===== config.mk =====
export PLATFORM = asap7
export DESIGN_NAME = dmem_port_arbiter
export DESIGN_NICKNAME = d
export VERILOG_FILES = /design/src/rtl/dmem_port_arbiter.sv
export SDC_FILE = /design/constraint.sdc
export NUM_CORES = 1
export LEC_CHECK = 0
export BUFFER_PORTS_ARGS = -buffer_cell BUFx2_ASAP7_75t_R
export CAP_MARGIN = 20
export CORE_MARGIN = 2
export CORE_UTILIZATION = 32
export CORNER = TC
export DETAILED_ROUTE_END_ITERATION = 16
export PLACE_DENSITY = 0.7
export SLEW_MARGIN = 10
export SYNTH_ARGS = -nofsm -noshare
export SYNTH_HDL_FRONTEND = slang
export SYNTH_SLANG_ARGS = --single-unit
export TNS_END_PERCENT = 1

===== constraint.sdc =====
# times in ps, capacitances in fF
create_clock -name clk_i -period 487 [get_ports clk_i]
set_input_delay 48.7 -clock clk_i [delete_from_list [all_inputs] [get_ports clk_i]]
set_output_delay 48.7 -clock clk_i [all_outputs]
set_load 0.5 [all_outputs]

===== src/rtl/dmem_port_arbiter.sv =====
// -----------------------------------------------------------------------------
// dmem_port_arbiter
//
// Shares the single data-memory port between the pipeline M stage (core) and a
// debug/inspection requester (debug). The core has fixed priority. A wait
// counter bounds debug starvation: after MAX_WAIT consecutive denied debug
// cycles, the FSM forces exactly one debug access and stalls the core for
// that cycle.
//
// Parameters
//   XLEN      data / address width
//   MAX_WAIT  consecutive denied debug cycles before a forced debug grant (>=1)
//   CNT_W     width of the conflict counter
//
// Ports
//   clk_i, rst_i        clock, synchronous active-high reset
//   core_req_i/we_i     M-stage access valid / write enable
//   core_addr_i/wdata_i M-stage address / write data
//   core_rdata_o        read data to M stage (pass-through of mem_rdata_i)
//   core_stall_o        core request not served this cycle
//   dbg_req_i/we_i      debug request / write enable (held until granted)
//   dbg_addr_i/wdata_i  debug address / write data
//   dbg_gnt_o           debug access performed this cycle
//   dbg_rvalid_o        registered debug read data valid (cycle after grant)
//   dbg_rdata_o         registered debug read data (held until next read)
//   mem_we_o/addr_o     memory write enable / address
//   mem_wdata_o         memory write data
//   mem_rdata_i         memory read data (combinational read)
//   conflict_cnt_o      saturating count of cycles with both requesters active
// -----------------------------------------------------------------------------
module dmem_port_arbiter #(
  parameter int XLEN     = 32,
  parameter int MAX_WAIT = 8,
  parameter int CNT_W    = 16
) (
  input  logic             clk_i,
  input  logic             rst_i,
  // core (M stage) side
  input  logic             core_req_i,
  input  logic             core_we_i,
  input  logic [XLEN-1:0]  core_addr_i,
  input  logic [XLEN-1:0]  core_wdata_i,
  output logic [XLEN-1:0]  core_rdata_o,
  output logic             core_stall_o,
  // debug side
  input  logic             dbg_req_i,
  input  logic             dbg_we_i,
  input  logic [XLEN-1:0]  dbg_addr_i,
  input  logic [XLEN-1:0]  dbg_wdata_i,
  output logic             dbg_gnt_o,
  output logic             dbg_rvalid_o,
  output logic [XLEN-1:0]  dbg_rdata_o,
  // memory side
  output logic             mem_we_o,
  output logic [XLEN-1:0]  mem_addr_o,
  output logic [XLEN-1:0]  mem_wdata_o,
  input  logic [XLEN-1:0]  mem_rdata_i,
  // statistics
  output logic [CNT_W-1:0] conflict_cnt_o
);

  localparam int                WAIT_W   = $clog2(MAX_WAIT + 1);
  localparam logic [WAIT_W-1:0] WAIT_MAX = WAIT_W'(MAX_WAIT);
  localparam logic [WAIT_W-1:0] WAIT_ONE = WAIT_W'(1'b1);
  localparam logic [CNT_W-1:0]  CNT_ONE  = CNT_W'(1'b1);
  localparam logic [CNT_W-1:0]  CNT_MAX  = {CNT_W{1'b1}};

  typedef enum logic [0:0] {
    CORE_PRI  = 1'b0,
    DBG_FORCE = 1'b1
  } state_e;

  state_e            state_q,        state_d;
  logic [WAIT_W-1:0] wait_q,         wait_d;
  logic              dbg_rvalid_q,   dbg_rvalid_d;
  logic [XLEN-1:0]   dbg_rdata_q,    dbg_rdata_d;
  logic [CNT_W-1:0]  conflict_cnt_q, conflict_cnt_d;

  logic              force_s;
  logic              gnt_core_s;
  logic              gnt_dbg_s;

  // Grant decision: core wins unless the FSM is forcing a pending debug access.
  always_comb begin
    force_s    = (state_q == DBG_FORCE);
    gnt_dbg_s  = dbg_req_i & (~core_req_i | force_s);
    gnt_core_s = core_req_i & ~(dbg_req_i & force_s);
  end

  // Memory port mux: debug fields only when debug is granted, core otherwise.
  always_comb begin
    mem_addr_o  = core_addr_i;
    mem_wdata_o = core_wdata_i;
    if (gnt_dbg_s) begin
      mem_addr_o  = dbg_addr_i;
      mem_wdata_o = dbg_wdata_i;
    end else begin
      mem_addr_o  = core_addr_i;
      mem_wdata_o = core_wdata_i;
    end
    // An ungranted write never reaches memory.
    mem_we_o = (gnt_core_s & core_we_i) | (gnt_dbg_s & dbg_we_i);
  end

  // Starvation counter: counts consecutive denied debug cycles, saturating.
  always_comb begin
    wait_d = wait_q;
    if (dbg_req_i && !gnt_dbg_s) begin
      if (wait_q == WAIT_MAX) begin
        wait_d = wait_q;
      end else begin
        wait_d = wait_q + WAIT_ONE;
      end
    end else begin
      // a grant or a withdrawn request restarts the count
      wait_d = '0;
    end
  end

  // FSM next state.
  always_comb begin
    state_d = state_q;
    case (state_q)
      CORE_PRI: begin
        // Switch on the next-state counter value so that DBG_FORCE is active
        // in the same cycle the registered counter holds MAX_WAIT; the forced
        // grant then lands right after the MAX_WAIT-th denied cycle.
        if (wait_d == WAIT_MAX) begin
          state_d = DBG_FORCE;
        end else begin
          state_d = CORE_PRI;
        end
      end
      DBG_FORCE: begin
        // With a request present the grant is unconditional here, so this
        // state lasts exactly one debug access (or ends on withdrawal).
        if (gnt_dbg_s || !dbg_req_i) begin
          state_d = CORE_PRI;
        end else begin
          state_d = DBG_FORCE;
        end
      end
      default: begin
        state_d = CORE_PRI;
      end
    endcase
  end

  // Debug read return and conflict statistics next-state values.
  always_comb begin
    dbg_rvalid_d = gnt_dbg_s & ~dbg_we_i;
    if (dbg_rvalid_d) begin
      dbg_rdata_d = mem_rdata_i;
    end else begin
      dbg_rdata_d = dbg_rdata_q;
    end

    if (core_req_i && dbg_req_i && (conflict_cnt_q != CNT_MAX)) begin
      conflict_cnt_d = conflict_cnt_q + CNT_ONE;
    end else begin
      conflict_cnt_d = conflict_cnt_q;
    end
  end

  // State, counters and registered outputs; reset drops any in-flight read return.
  always_ff @(posedge clk_i) begin
    if (rst_i) begin
      state_q        <= CORE_PRI;
      wait_q         <= '0;
      dbg_rvalid_q   <= 1'b0;
      dbg_rdata_q    <= '0;
      conflict_cnt_q <= '0;
    end else begin
      state_q        <= state_d;
      wait_q         <= wait_d;
      dbg_rvalid_q   <= dbg_rvalid_d;
      dbg_rdata_q    <= dbg_rdata_d;
      conflict_cnt_q <= conflict_cnt_d;
    end
  end

  assign dbg_gnt_o      = gnt_dbg_s;
  assign core_stall_o   = core_req_i & gnt_dbg_s;
  assign core_rdata_o   = mem_rdata_i;
  assign dbg_rvalid_o   = dbg_rvalid_q;
  assign dbg_rdata_o    = dbg_rdata_q;
  assign conflict_cnt_o = conflict_cnt_q;

endmodule


==> run_results.csv, run 1 <==
group,metric,value,unit
outcome,outcome,"finished, final reports clean",
synth,ys_types,28,
synth,ys_async_sr_fraction,0,%
cells_and_area,area_delta_synth_final,46.0,%
floorplanning,dieWidth,16.3,um
grt,grt_usage,8.22,%
power_and_ir_drop,power.density,4210,nW/um^2
routing,wl_m3,817,um
cells_and_area,n_fill_cell,755,
min_path,holdPathEnd,"conflict_cnt_o[6]$_SDFFE_PP0P_",
cts,clockBufferDepth,2,
sta,finalSetupViolCount,0,
synth,yosysWarnings,1,
worst_setup_path,cp-end-kind,"output port",
routing,routed-wl-m4,316,um
routing,ant_nets,0,
cts,cts_buffers,5,
routing,routed-via-count,4997,
sta,period_minus_slack,413,ps
synth,syn_area,48.6,um^2
worst_setup_path,worst_r2r_path_depth,5,
sta,hold_viol,0,
power_and_ir_drop,p_leak,65.6,nW
cells_and_area,nNetsFinal,874,
floorplanning,num_io_pins,314,
routing,viasPerCell,6.25,
cells_and_area,diodes,0,
min_path,hp-class,"in2reg",
sta,fin_skew,4.95,ps
cts,cts_resized,0,
worst_setup_path,cp_slowest_cell,"INVx2",
sta,drv_slew,0,
synth,syn_nets,609,
synth,ys_top_cells_by_count,"AO21x1 (74), AND2x2 (69), BUFx2 (57)",
routing,routed_wl,1930,um
worst_setup_path,cp.required,438,ps
worst_setup_path,worstSetupPathType,"reg2out",
synth,synth_area_per_cell,0.110,um^2
cts,cts_tree,"done",
worst_setup_path,critical-path-max-stage-delay,78,ps
placed_design,dp_hpwl,1670,um
placed_design,place_ws,142,ps
min_path,worstHoldStart,"rst_i",
min_path,holdPathStages,2,
power_and_ir_drop,ir_drop,0.00128,V
sta,rsz0062_at_grt,"false",
worst_setup_path,path_cells,"AND2x2, OR2x2, INVx2, AND2x2, AO21x1, BUFx2",
worst_setup_path,r2r_slack,184,ps
grt,grt_max_degree,67,
worst_setup_path,cp.arrival,365,ps
sta,tightest_slew,217,ps
floorplanning,die_area,267,um^2
cts,cts.reportedPaths.clkPinSlew,32,ps
routing,drtIter0Drc,123,
worst_setup_path,cp_max_fo,66,
cts,cts-root-buf,"BUFx4",
worst_setup_path,crit_top_cell,"AND2x2",
routing,wl_m2,628,um
placed_design,placedInstanceArea,70.2,um^2
routing,drtPass1Iterations,4,
cts,clkLatencyLatePin,60,ps
cells_and_area,drive_above_1_share,62.6,%
placed_design,io_buffers,313,
floorplanning,die_height,16.3,um
synth,synth_top_area_share,32.4,%
cts,postCtsSetupBuffers,0,
worst_setup_path,critPathBufInv,2,
flow_run,drv_cap,0,
worst_setup_path,start_kind,"flop",
routing,post_drt_wl_per_cell,2.42,um
sta,fin_setup_tns,0,ps
worst_setup_path,crit_family,"simple AND/OR/NAND/NOR gates",
grt,first_global_vias,4744,
synth,synthFlopType,"DFFHQNx1",
floorplanning,core,149,um^2
floorplanning,rows,45,
synth,synthCells,443,
sta,layout_setup_ws,73.6,ps
sta,fin_crit_sh,84.9,%
synth,synth.most_common_cell,"AO21x1",
worst_setup_path,r2r_start,"force_s$_SDFF_PP0_",
synth,synthTopCellsByArea,"DFFHQNx1 (32%), AO21x1 (13%), AND2x2 (12%)",
grt,grt_overflow,0,
synth,synth_top_area_cell,"DFFHQNx1",
worst_setup_path,timing.rr.end,"dbg_rdata_o[30]$_SDFFE_PP0P_",
placed_design,gp_congestion,0.661,
floorplanning,start_util,32.6,%
cts,cts_hold_buf,0,
synth,yosys_register_bits,54,
routing,drcViolationCount,0,
sta,relSlewSlack,32.1,%
synth,yosysSeqAreaShare,32.4,%
cells_and_area,finalInstanceArea,71.0,um^2
sta,max_freq,2.42,GHz
grt,grt_pass1_wl,2780,um
cts,cts_htree_levels,2,
cts,cts_num_sinks,54,
routing by layer:
metal | part of all wire [%] | vias up | global-route usage (%)
M1 | - | 1956 | -
M6 | 0 | 0 | 0
M5 | 8.8 | 0 | 4.02
M4 | 16 | 153 | 5.36
M3 | 42 | 455 | 15.9
M2 | 32 | 2433 | 15.2
M7 | 0 | - | 0
flip-flops by register name (all words and copies together), names as in the netlist:
name,flops
dbg_rvalid_o,1
wait_q,4
conflict_cnt_o,16
dbg_rdata_o,32
force_s,1
area by class of cell:
class / instances / area, um^2 / share of cell area (%)
Clock buffer: 7 / 0.700 / 0.986
Clock inverter: 1 / 0.117 / 0.164
Tap cell: 90 / 2.62 / 3.70
Sequential cell: 54 / 15.7 / 22.2
Inverter: 54 / 2.38 / 3.35
Multi-Input combinational cell: 276 / 26.2 / 36.9
Timing Repair Buffer: 317 / 23.2 / 32.7
power by group:
part | total [mW] | leakage [nW] | internal (mW) | switching, mW
Sequential | 0.139 | 12.0 | 0.136 | 0.00341
Clock | 0.0694 | 0.955 | 0.0261 | 0.0433
Combinational | 0.0903 | 52.7 | 0.0568 | 0.0334
stage by stage:
stage / std cells / utilization, % / hold WS, ps / power (mW)
CTS: 799 / 47.7 / 15.7 / 0.301
global route: 799 / 47.7 / 15.0 / 0.309
global placement: 791 / 47.1 / 57.5 / 0.236
detailed placement: 791 / 47.1 / 57.8 / 0.236
finish: 799 / 47.7 / 16.8 / 0.299
floorplan: 443 / - / 53.6 / 0.188
cell usage in the layout (no fill, tap or decap):
cell type  netlist  layout
AND2x2          69      69
AND3x1           6       6
AND3x2           3       3
AND4x1           4       4
AND5x1           3       3
AO21x1          74      74
AO21x2           1       1
AO22x1           1       1
AOI211x1         1       1
AOI21x1          2       2
BUFx2           57     314
BUFx3            2       3
BUFx4            0       5
BUFx4f           0       1
BUFx6f           0       1
DFFHQNx1        54      54
INVx1           54      53
INVx2            0       1
INVx6            0       1
NAND2x1         38      38
NAND2x2          1       1
NOR2x1          10      10
NOR3x1           2       2
OA211x2         36      36
OA21x2           4       4
OAI21x1          3       3
OAI22x1          1       1
OR2x2            2       2
OR3x1            8       8
OR4x1            4       4
OR4x2            1       1
OR5x1            1       1
XOR2x2           1       1
how the worst max path moves through the flow:
stage | from | endpoint | slack (ps) | cells past startpoint
2_1_floorplan | force_s$_SDFF_PP0_ | mem_addr_o[0] | 222 | 7
5_1_grt | force_s$_SDFF_PP0_ | mem_addr_o[23] | 60 | 6
3_5_place_dp | core_req_i | mem_addr_o[23] | 142 | 7
3_3_place_gp | core_req_i | mem_addr_o[29] | 148 | 7
4_1_cts | force_s$_SDFF_PP0_ | mem_addr_o[23] | 80 | 6
6_report | force_s$_SDFF_PP0_ | mem_addr_o[23] | 74 | 6
cells by family (layout without fill, tap and decap cells):
logic type / count (synthesis) / after routing / share of synthesized area, %
AOI/OAI and AO/OA: 123 / 123 / 25.1
xor gates and xnor gates: 1 / 1 / 0.330
buffers and inverters: 113 / 379 / 13.8
DFF: 54 / 54 / 32.4
and+or+nand+nor: 152 / 152 / 28.4
Note: power is estimated with default switching activity, not from simulation.
==> inputs of run 2 (changes only) <==
ABC_AREA = 1   (was default)
PLACE_DENSITY = 0.69   (was 0.7)
clock period = 390 ps   (was 487 ps; I/O delays follow)
==> run_results.csv, run 2 <==
group,metric,value,unit
grt,grt_usage,7.98,%
synth,synth_top_area_cell,"DFFHQNx1",
routing,routed_wl,1970,um
cts,cts.reportedPaths.clkPinSlew,31,ps
synth,yosysWarnings,1,
worst_setup_path,start_kind,"flop",
routing,drcViolationCount,0,
power_and_ir_drop,power.density,5130,nW/um^2
sta,fin_skew,4.16,ps
worst_setup_path,worstSetupPathType,"reg2out",
sta,fin_setup_tns,0,ps
synth,synthFlopType,"DFFHQNx1",
cts,clkLatencyLatePin,59,ps
worst_setup_path,cp.arrival,335,ps
grt,first_global_vias,4633,
routing,ant_nets,0,
placed_design,place_ws,87.6,ps
routing,viasPerCell,6.01,
cells_and_area,n_fill_cell,887,
grt,grt_overflow,0,
cts,cts_htree_levels,2,
cts,clockBufferDepth,2,
placed_design,dp_hpwl,1710,um
synth,synth_top_area_share,30.3,%
cells_and_area,nNetsFinal,906,
worst_setup_path,cp-end-kind,"output port",
synth,yosys_register_bits,54,
power_and_ir_drop,ir_drop,0.00223,V
synth,synth_comb_area_leader,"simple AND/OR/NAND/NOR gates",
sta,hold_viol,0,
synth,synth_area_per_cell,0.110,um^2
synth,synth_xor_area_share,0.616,%
cts,cts_tree,"done",
sta,drv_slew,0,
sta,rsz0062_at_grt,"false",
cts,cts_hold_buf,0,
floorplanning,die_area,281,um^2
outcome,outcome,"finished, final reports clean",
flow_run,drv_cap,0,
floorplanning,start_util,33.0,%
cts,cts-root-buf,"BUFx4",
sta,layout_setup_ws,16.3,ps
sta,max_freq,2.68,GHz
synth,ys_async_sr_fraction,0,%
worst_setup_path,cp.required,351,ps
routing,drtIter0Drc,118,
floorplanning,rows,46,
sta,fin_crit_sh,95.8,%
cells_and_area,largest_register_ffs,32,
routing,post_drt_wl_per_cell,2.36,um
sta,period_minus_slack,374,ps
placed_design,io_buffers,313,
cts,cts_buffers,5,
sta,whs,7.49,ps
routing,routed-via-count,5007,
grt,grt_max_degree,66,
routing,drtPass1Iterations,4,
floorplanning,die_height,16.8,um
synth,synth_compound_area_share,24.3,%
worst_setup_path,path_cells,"INVx1, OA21x2, BUFx3, AND2x2, AO21x1, BUFx2",
synth,synthAdderAreaFrac,0,%
synth,synth.most_common_cell,"AND2x2",
cells_and_area,diodes,0,
cts,cts_num_sinks,54,
cells_and_area,final_common_cell,"BUFx2",
synth,syn_area,52.0,um^2
cells_and_area,layout_common_cells,"BUFx2 (313), AND2x2 (74), AO21x1 (69), INVx1 (56), DFFHQNx1 (54)",
cells_and_area,drive_above_1_share,61.4,%
sta,finalSetupViolCount,0,
grt,grt_pass1_wl,2810,um
synth,yosysSeqAreaShare,30.3,%
sta,tightest_slew,149,ps
synth,yosys.area_share.simple,30.7,%
synth,synthTopCellsByArea,"DFFHQNx1 (30%), AND2x2 (12%), AO21x1 (12%)",
sta,relSlewSlack,53.3,%
cells_and_area,area_delta_synth_final,43.1,%
synth,ys_top_cells_by_count,"AND2x2 (74), AO21x1 (69), INVx1 (57)",
min_path,hp-class,"in2reg",
floorplanning,num_io_pins,314,
placed_design,gp_congestion,0.576,
power_and_ir_drop,p_leak,68.1,nW
floorplanning,dieWidth,16.8,um
synth,syn_nets,639,
synth,synthCells,473,
worst_setup_path,cp_max_fo,65,
cts,postCtsSetupBuffers,0,
cts,cts_resized,0,
worst_setup_path,critical-path-max-stage-delay,68,ps
floorplanning,core,158,um^2
worst_setup_path,cp_slowest_cell,"BUFx3",
synth,ys_types,26,
## run 2: kinds of logic after synthesis
logic type / after synthesis
buffers and inverters: 120
AND/OR/NAND/NOR: 171
AO/OA/AOI/OAI: 126
flip-flops: 54
XOR/XNOR: 2
## run 2: worst max-delay path, delay by kind of cell (launching register included)
family | cells | cell delay (ps)
buffers and inverters | 3 | 107
DFF | 1 | 60
AOI/OAI and AO/OA | 2 | 48
and+or+nand+nor | 1 | 41
## run 2: layer usage
layer	vias to the layer above	track usage (%)	routed length [um]
M6	0	0	0
M5	0	3.20	134
M4	125	6.77	368
M1	2007	-	-
M7	-	0	0
M3	408	14.1	780
M2	2467	15.5	684
## run 2: path summary, 6_finish.rpt
check	from	depth (start not counted)	endpoint	slack [ps]
setup / recovery	force_s$_SDFF_PP0_	6	mem_addr_o[8]	16
hold / removal	mem_rdata_i[30]	2	dbg_rdata_o[30]$_SDFFE_PP0P_	7
setup reg to reg	conflict_cnt_o[0]$_SDFFE_PP0P_	7	conflict_cnt_o[6]$_SDFFE_PP0P_	89
hold reg to reg	conflict_cnt_o[15]$_SDFFE_PP0P_	1	conflict_cnt_o[15]$_SDFFE_PP0P_	53
## run 2: power breakdown
group | internal, mW | switching (mW) | leakage (nW)
sequential | 0.170 | 0.00414 | 12.0
clock | 0.0371 | 0.0549 | 1.13
combinational | 0.0714 | 0.0443 | 55.0
## run 2: cell type report
cell class	instances	area, um^2	share of cell area [%]
timing repair buffer	319	23.5	31.6
multi-input combinational	299	28.9	38.8
clock buffer	6	0.714	0.959
tap	92	2.68	3.60
clock inverter	2	0.190	0.254
sequential	54	15.7	21.1
inverter	61	2.74	3.68
## run 2: through the flow
step	cells	power (mW)	util, %	cell area [um^2]
4_1_cts	833	0.385	47.3	74.5
6_report	833	0.382	47.3	74.5
2_1_floorplan	473	0.239	-	52.0
5_1_grt	833	0.395	47.3	74.5
3_5_place_dp	825	0.298	46.7	73.6
3_3_place_gp	825	0.298	46.7	73.6
==> inputs of run 3 (changes only) <==
--- a/config.mk
+++ b/config.mk
@@ -13,2 +13,3 @@
 export CORNER = TC
+export CTS_BUF_LIST = BUFx4_ASAP7_75t_R BUFx8_ASAP7_75t_R
 export DETAILED_ROUTE_END_ITERATION = 16
==> constraint.sdc (replaced) <==
# times in ps, capacitances in fF
create_clock -name clk_i -period 423 [get_ports clk_i]
set_input_delay 42.3 -clock clk_i [delete_from_list [all_inputs] [get_ports clk_i]]
set_output_delay 42.3 -clock clk_i [all_outputs]
set_load 2 [all_outputs]
==> run_results.csv, run 3 (synthesis gave the netlist of run 2 again) <==
group,metric,value,unit
outcome,outcome,"finished, final reports clean",
cts,cts-root-buf,"BUFx4",
grt,grt_max_degree,68,
cells_and_area,nNetsFinal,905,
worst_setup_path,cp_slowest_cell,"BUFx3",
floorplanning,core,158,um^2
routing,routed-wl-m4,375,um
placed_design,io_buffers,313,
sta,rsz0062_at_grt,"false",
routing,routed-via-count,5053,
routing,routed_wl,1980,um
sta,max_freq,2.71,GHz
power_and_ir_drop,power.density,4820,nW/um^2
worst_setup_path,startpoint,"force_s$_SDFF_PP0_",
worst_setup_path,cp-end-kind,"output port",
cts,cts_num_sinks,54,
cts,clockBufferDepth,2,
worst_setup_path,r2r_start,"conflict_cnt_o[0]$_SDFFE_PP0P_",
floorplanning,start_util,33.0,%
cts,postCtsSetupBuffers,0,
routing,drcViolationCount,0,
worst_setup_path,start_kind,"flop",
worst_setup_path,critPathBufInv,4,
grt,grt_overflow,0,
power_and_ir_drop,totalPowerFinal,358,uW
sta,tightest_slew,173,ps
sta,period_minus_slack,369,ps
cells_and_area,layout_common_cells,"BUFx2 (313), AND2x2 (74), AO21x1 (69), INVx1 (56), DFFHQNx1 (54)",
placed_design,dp_hpwl,1700,um
routing,wl_m2,691,um
cells_and_area,n_fill_cell,865,
routing,drtPass1Iterations,4,
cts,cts_hold_buf,0,
floorplanning,dieWidth,16.8,um
routing,wl_m3,779,um
worst_setup_path,cp.required,381,ps
sta,fin_crit_sh,87.2,%
floorplanning,num_io_pins,314,
sta,whs,10.2,ps
power_and_ir_drop,p_leak,67.6,nW
cts,cts.reportedPaths.clkPinSlew,33,ps
power_and_ir_drop,ir_drop,0.00181,V
placed_design,placedInstanceArea,73.4,um^2
cells_and_area,finalInstanceArea,74.2,um^2
worst_setup_path,path_cells,"INVx1, OA21x2, INVx2, BUFx3, AO21x1, BUFx2",
cells_and_area,fin_util,47.1,%
min_path,worstHoldStart,"mem_rdata_i[26]",
cts,clkLatencyLatePin,61,ps
sta,hold_viol,0,
cts,cts_tree,"done",
routing,viasPerCell,6.07,
floorplanning,die_area,281,um^2
sta,fin_setup_tns,0,ps
worst_setup_path,crit_family,"buffers and inverters",
cts,cts_htree_levels,2,
cells_and_area,final_common_cell,"BUFx2",
worst_setup_path,cp_max_fo,64,
sta,finalSetupViolCount,0,
cells_and_area,drive_above_1_share,61.4,%
worst_setup_path,cp.arrival,327,ps
cells_and_area,seqCellArea,15.7,um^2
grt,first_global_vias,4643,
routing,post_drt_wl_per_cell,2.38,um
grt,grt_pass1_wl,2780,um
cts,cts_buffers,5,
routing,drtIter0Drc,102,
worst_setup_path,worstSetupPathType,"reg2out",
sta,relSlewSlack,46.0,%
cells_and_area,multi_input_area,28.9,um^2
min_path,hp-class,"in2reg",
flow_run,drv_cap,0,
floorplanning,die_height,16.8,um
sta,drv_slew,0,
floorplanning,rows,46,
worst_setup_path,critical-path-max-stage-delay,61,ps
routing,ant_nets,0,
sta,fin_skew,5.35,ps
cells_and_area,largest_register_ffs,32,
cts,cts_resized,0,
placed_design,gp_congestion,0.565,
cells_and_area,diodes,0,
cells_and_area,area_delta_synth_final,42.6,%
grt,grt_usage,7.94,%
run 3: cell types whose count changed in the layout (fill, tap and decap cells not counted):
cell	before	now
INVx2	5	6
BUFx10	1	0
BUFx6f	3	2
run 3: area by class of cell:
class / count / share of cell area [%]
clock buffer: 5 / 0.688
timing repair buffer: 318 / 31.5
tap: 92 / 3.62
sequential: 54 / 21.2
multi-input combinational: 299 / 38.9
clock inverter: 3 / 0.334
inverter: 61 / 3.69
run 3: worst paths after layout:
check	slack (ps)	cells past startpoint	end
min reg2reg	53	1	conflict_cnt_o[15]$_SDFFE_PP0P_
max	54	6	mem_addr_o[13]
min	10	2	dbg_rdata_o[26]$_SDFFE_PP0P_
max reg2reg	109	7	conflict_cnt_o[6]$_SDFFE_PP0P_
run 3: routing by layer:
metal / share of wire (%) / global-route usage [%] / vias up
M6: 0 / 0 / 0
M2: 35 / 15.8 / 2491
M3: 39 / 13.9 / 433
M1: - / - / 2005
M4: 19 / 6.42 / 124
M7: 0 / 0 / -
M5: 6.6 / 3.20 / 0
run 3: through the flow:
| stage | setup slack (ps) | cells |
|---|---|---|
| detailed placement | 109 | 824 |
| finish | 54.0 | 832 |
| CTS | 62.3 | 832 |
| floorplan | 168 | 473 |
| global placement | 113 | 824 |
| global route | 45.8 | 832 |
run 3: power by group:
| part | switching [mW] | internal, mW | total (mW) |
|---|---|---|---|
| Clock | 0.0502 | 0.0250 | 0.0752 |
| Sequential | 0.00384 | 0.157 | 0.160 |
| Combinational | 0.0557 | 0.0663 | 0.122 |
| Total | 0.110 | 0.248 | 0.358 |
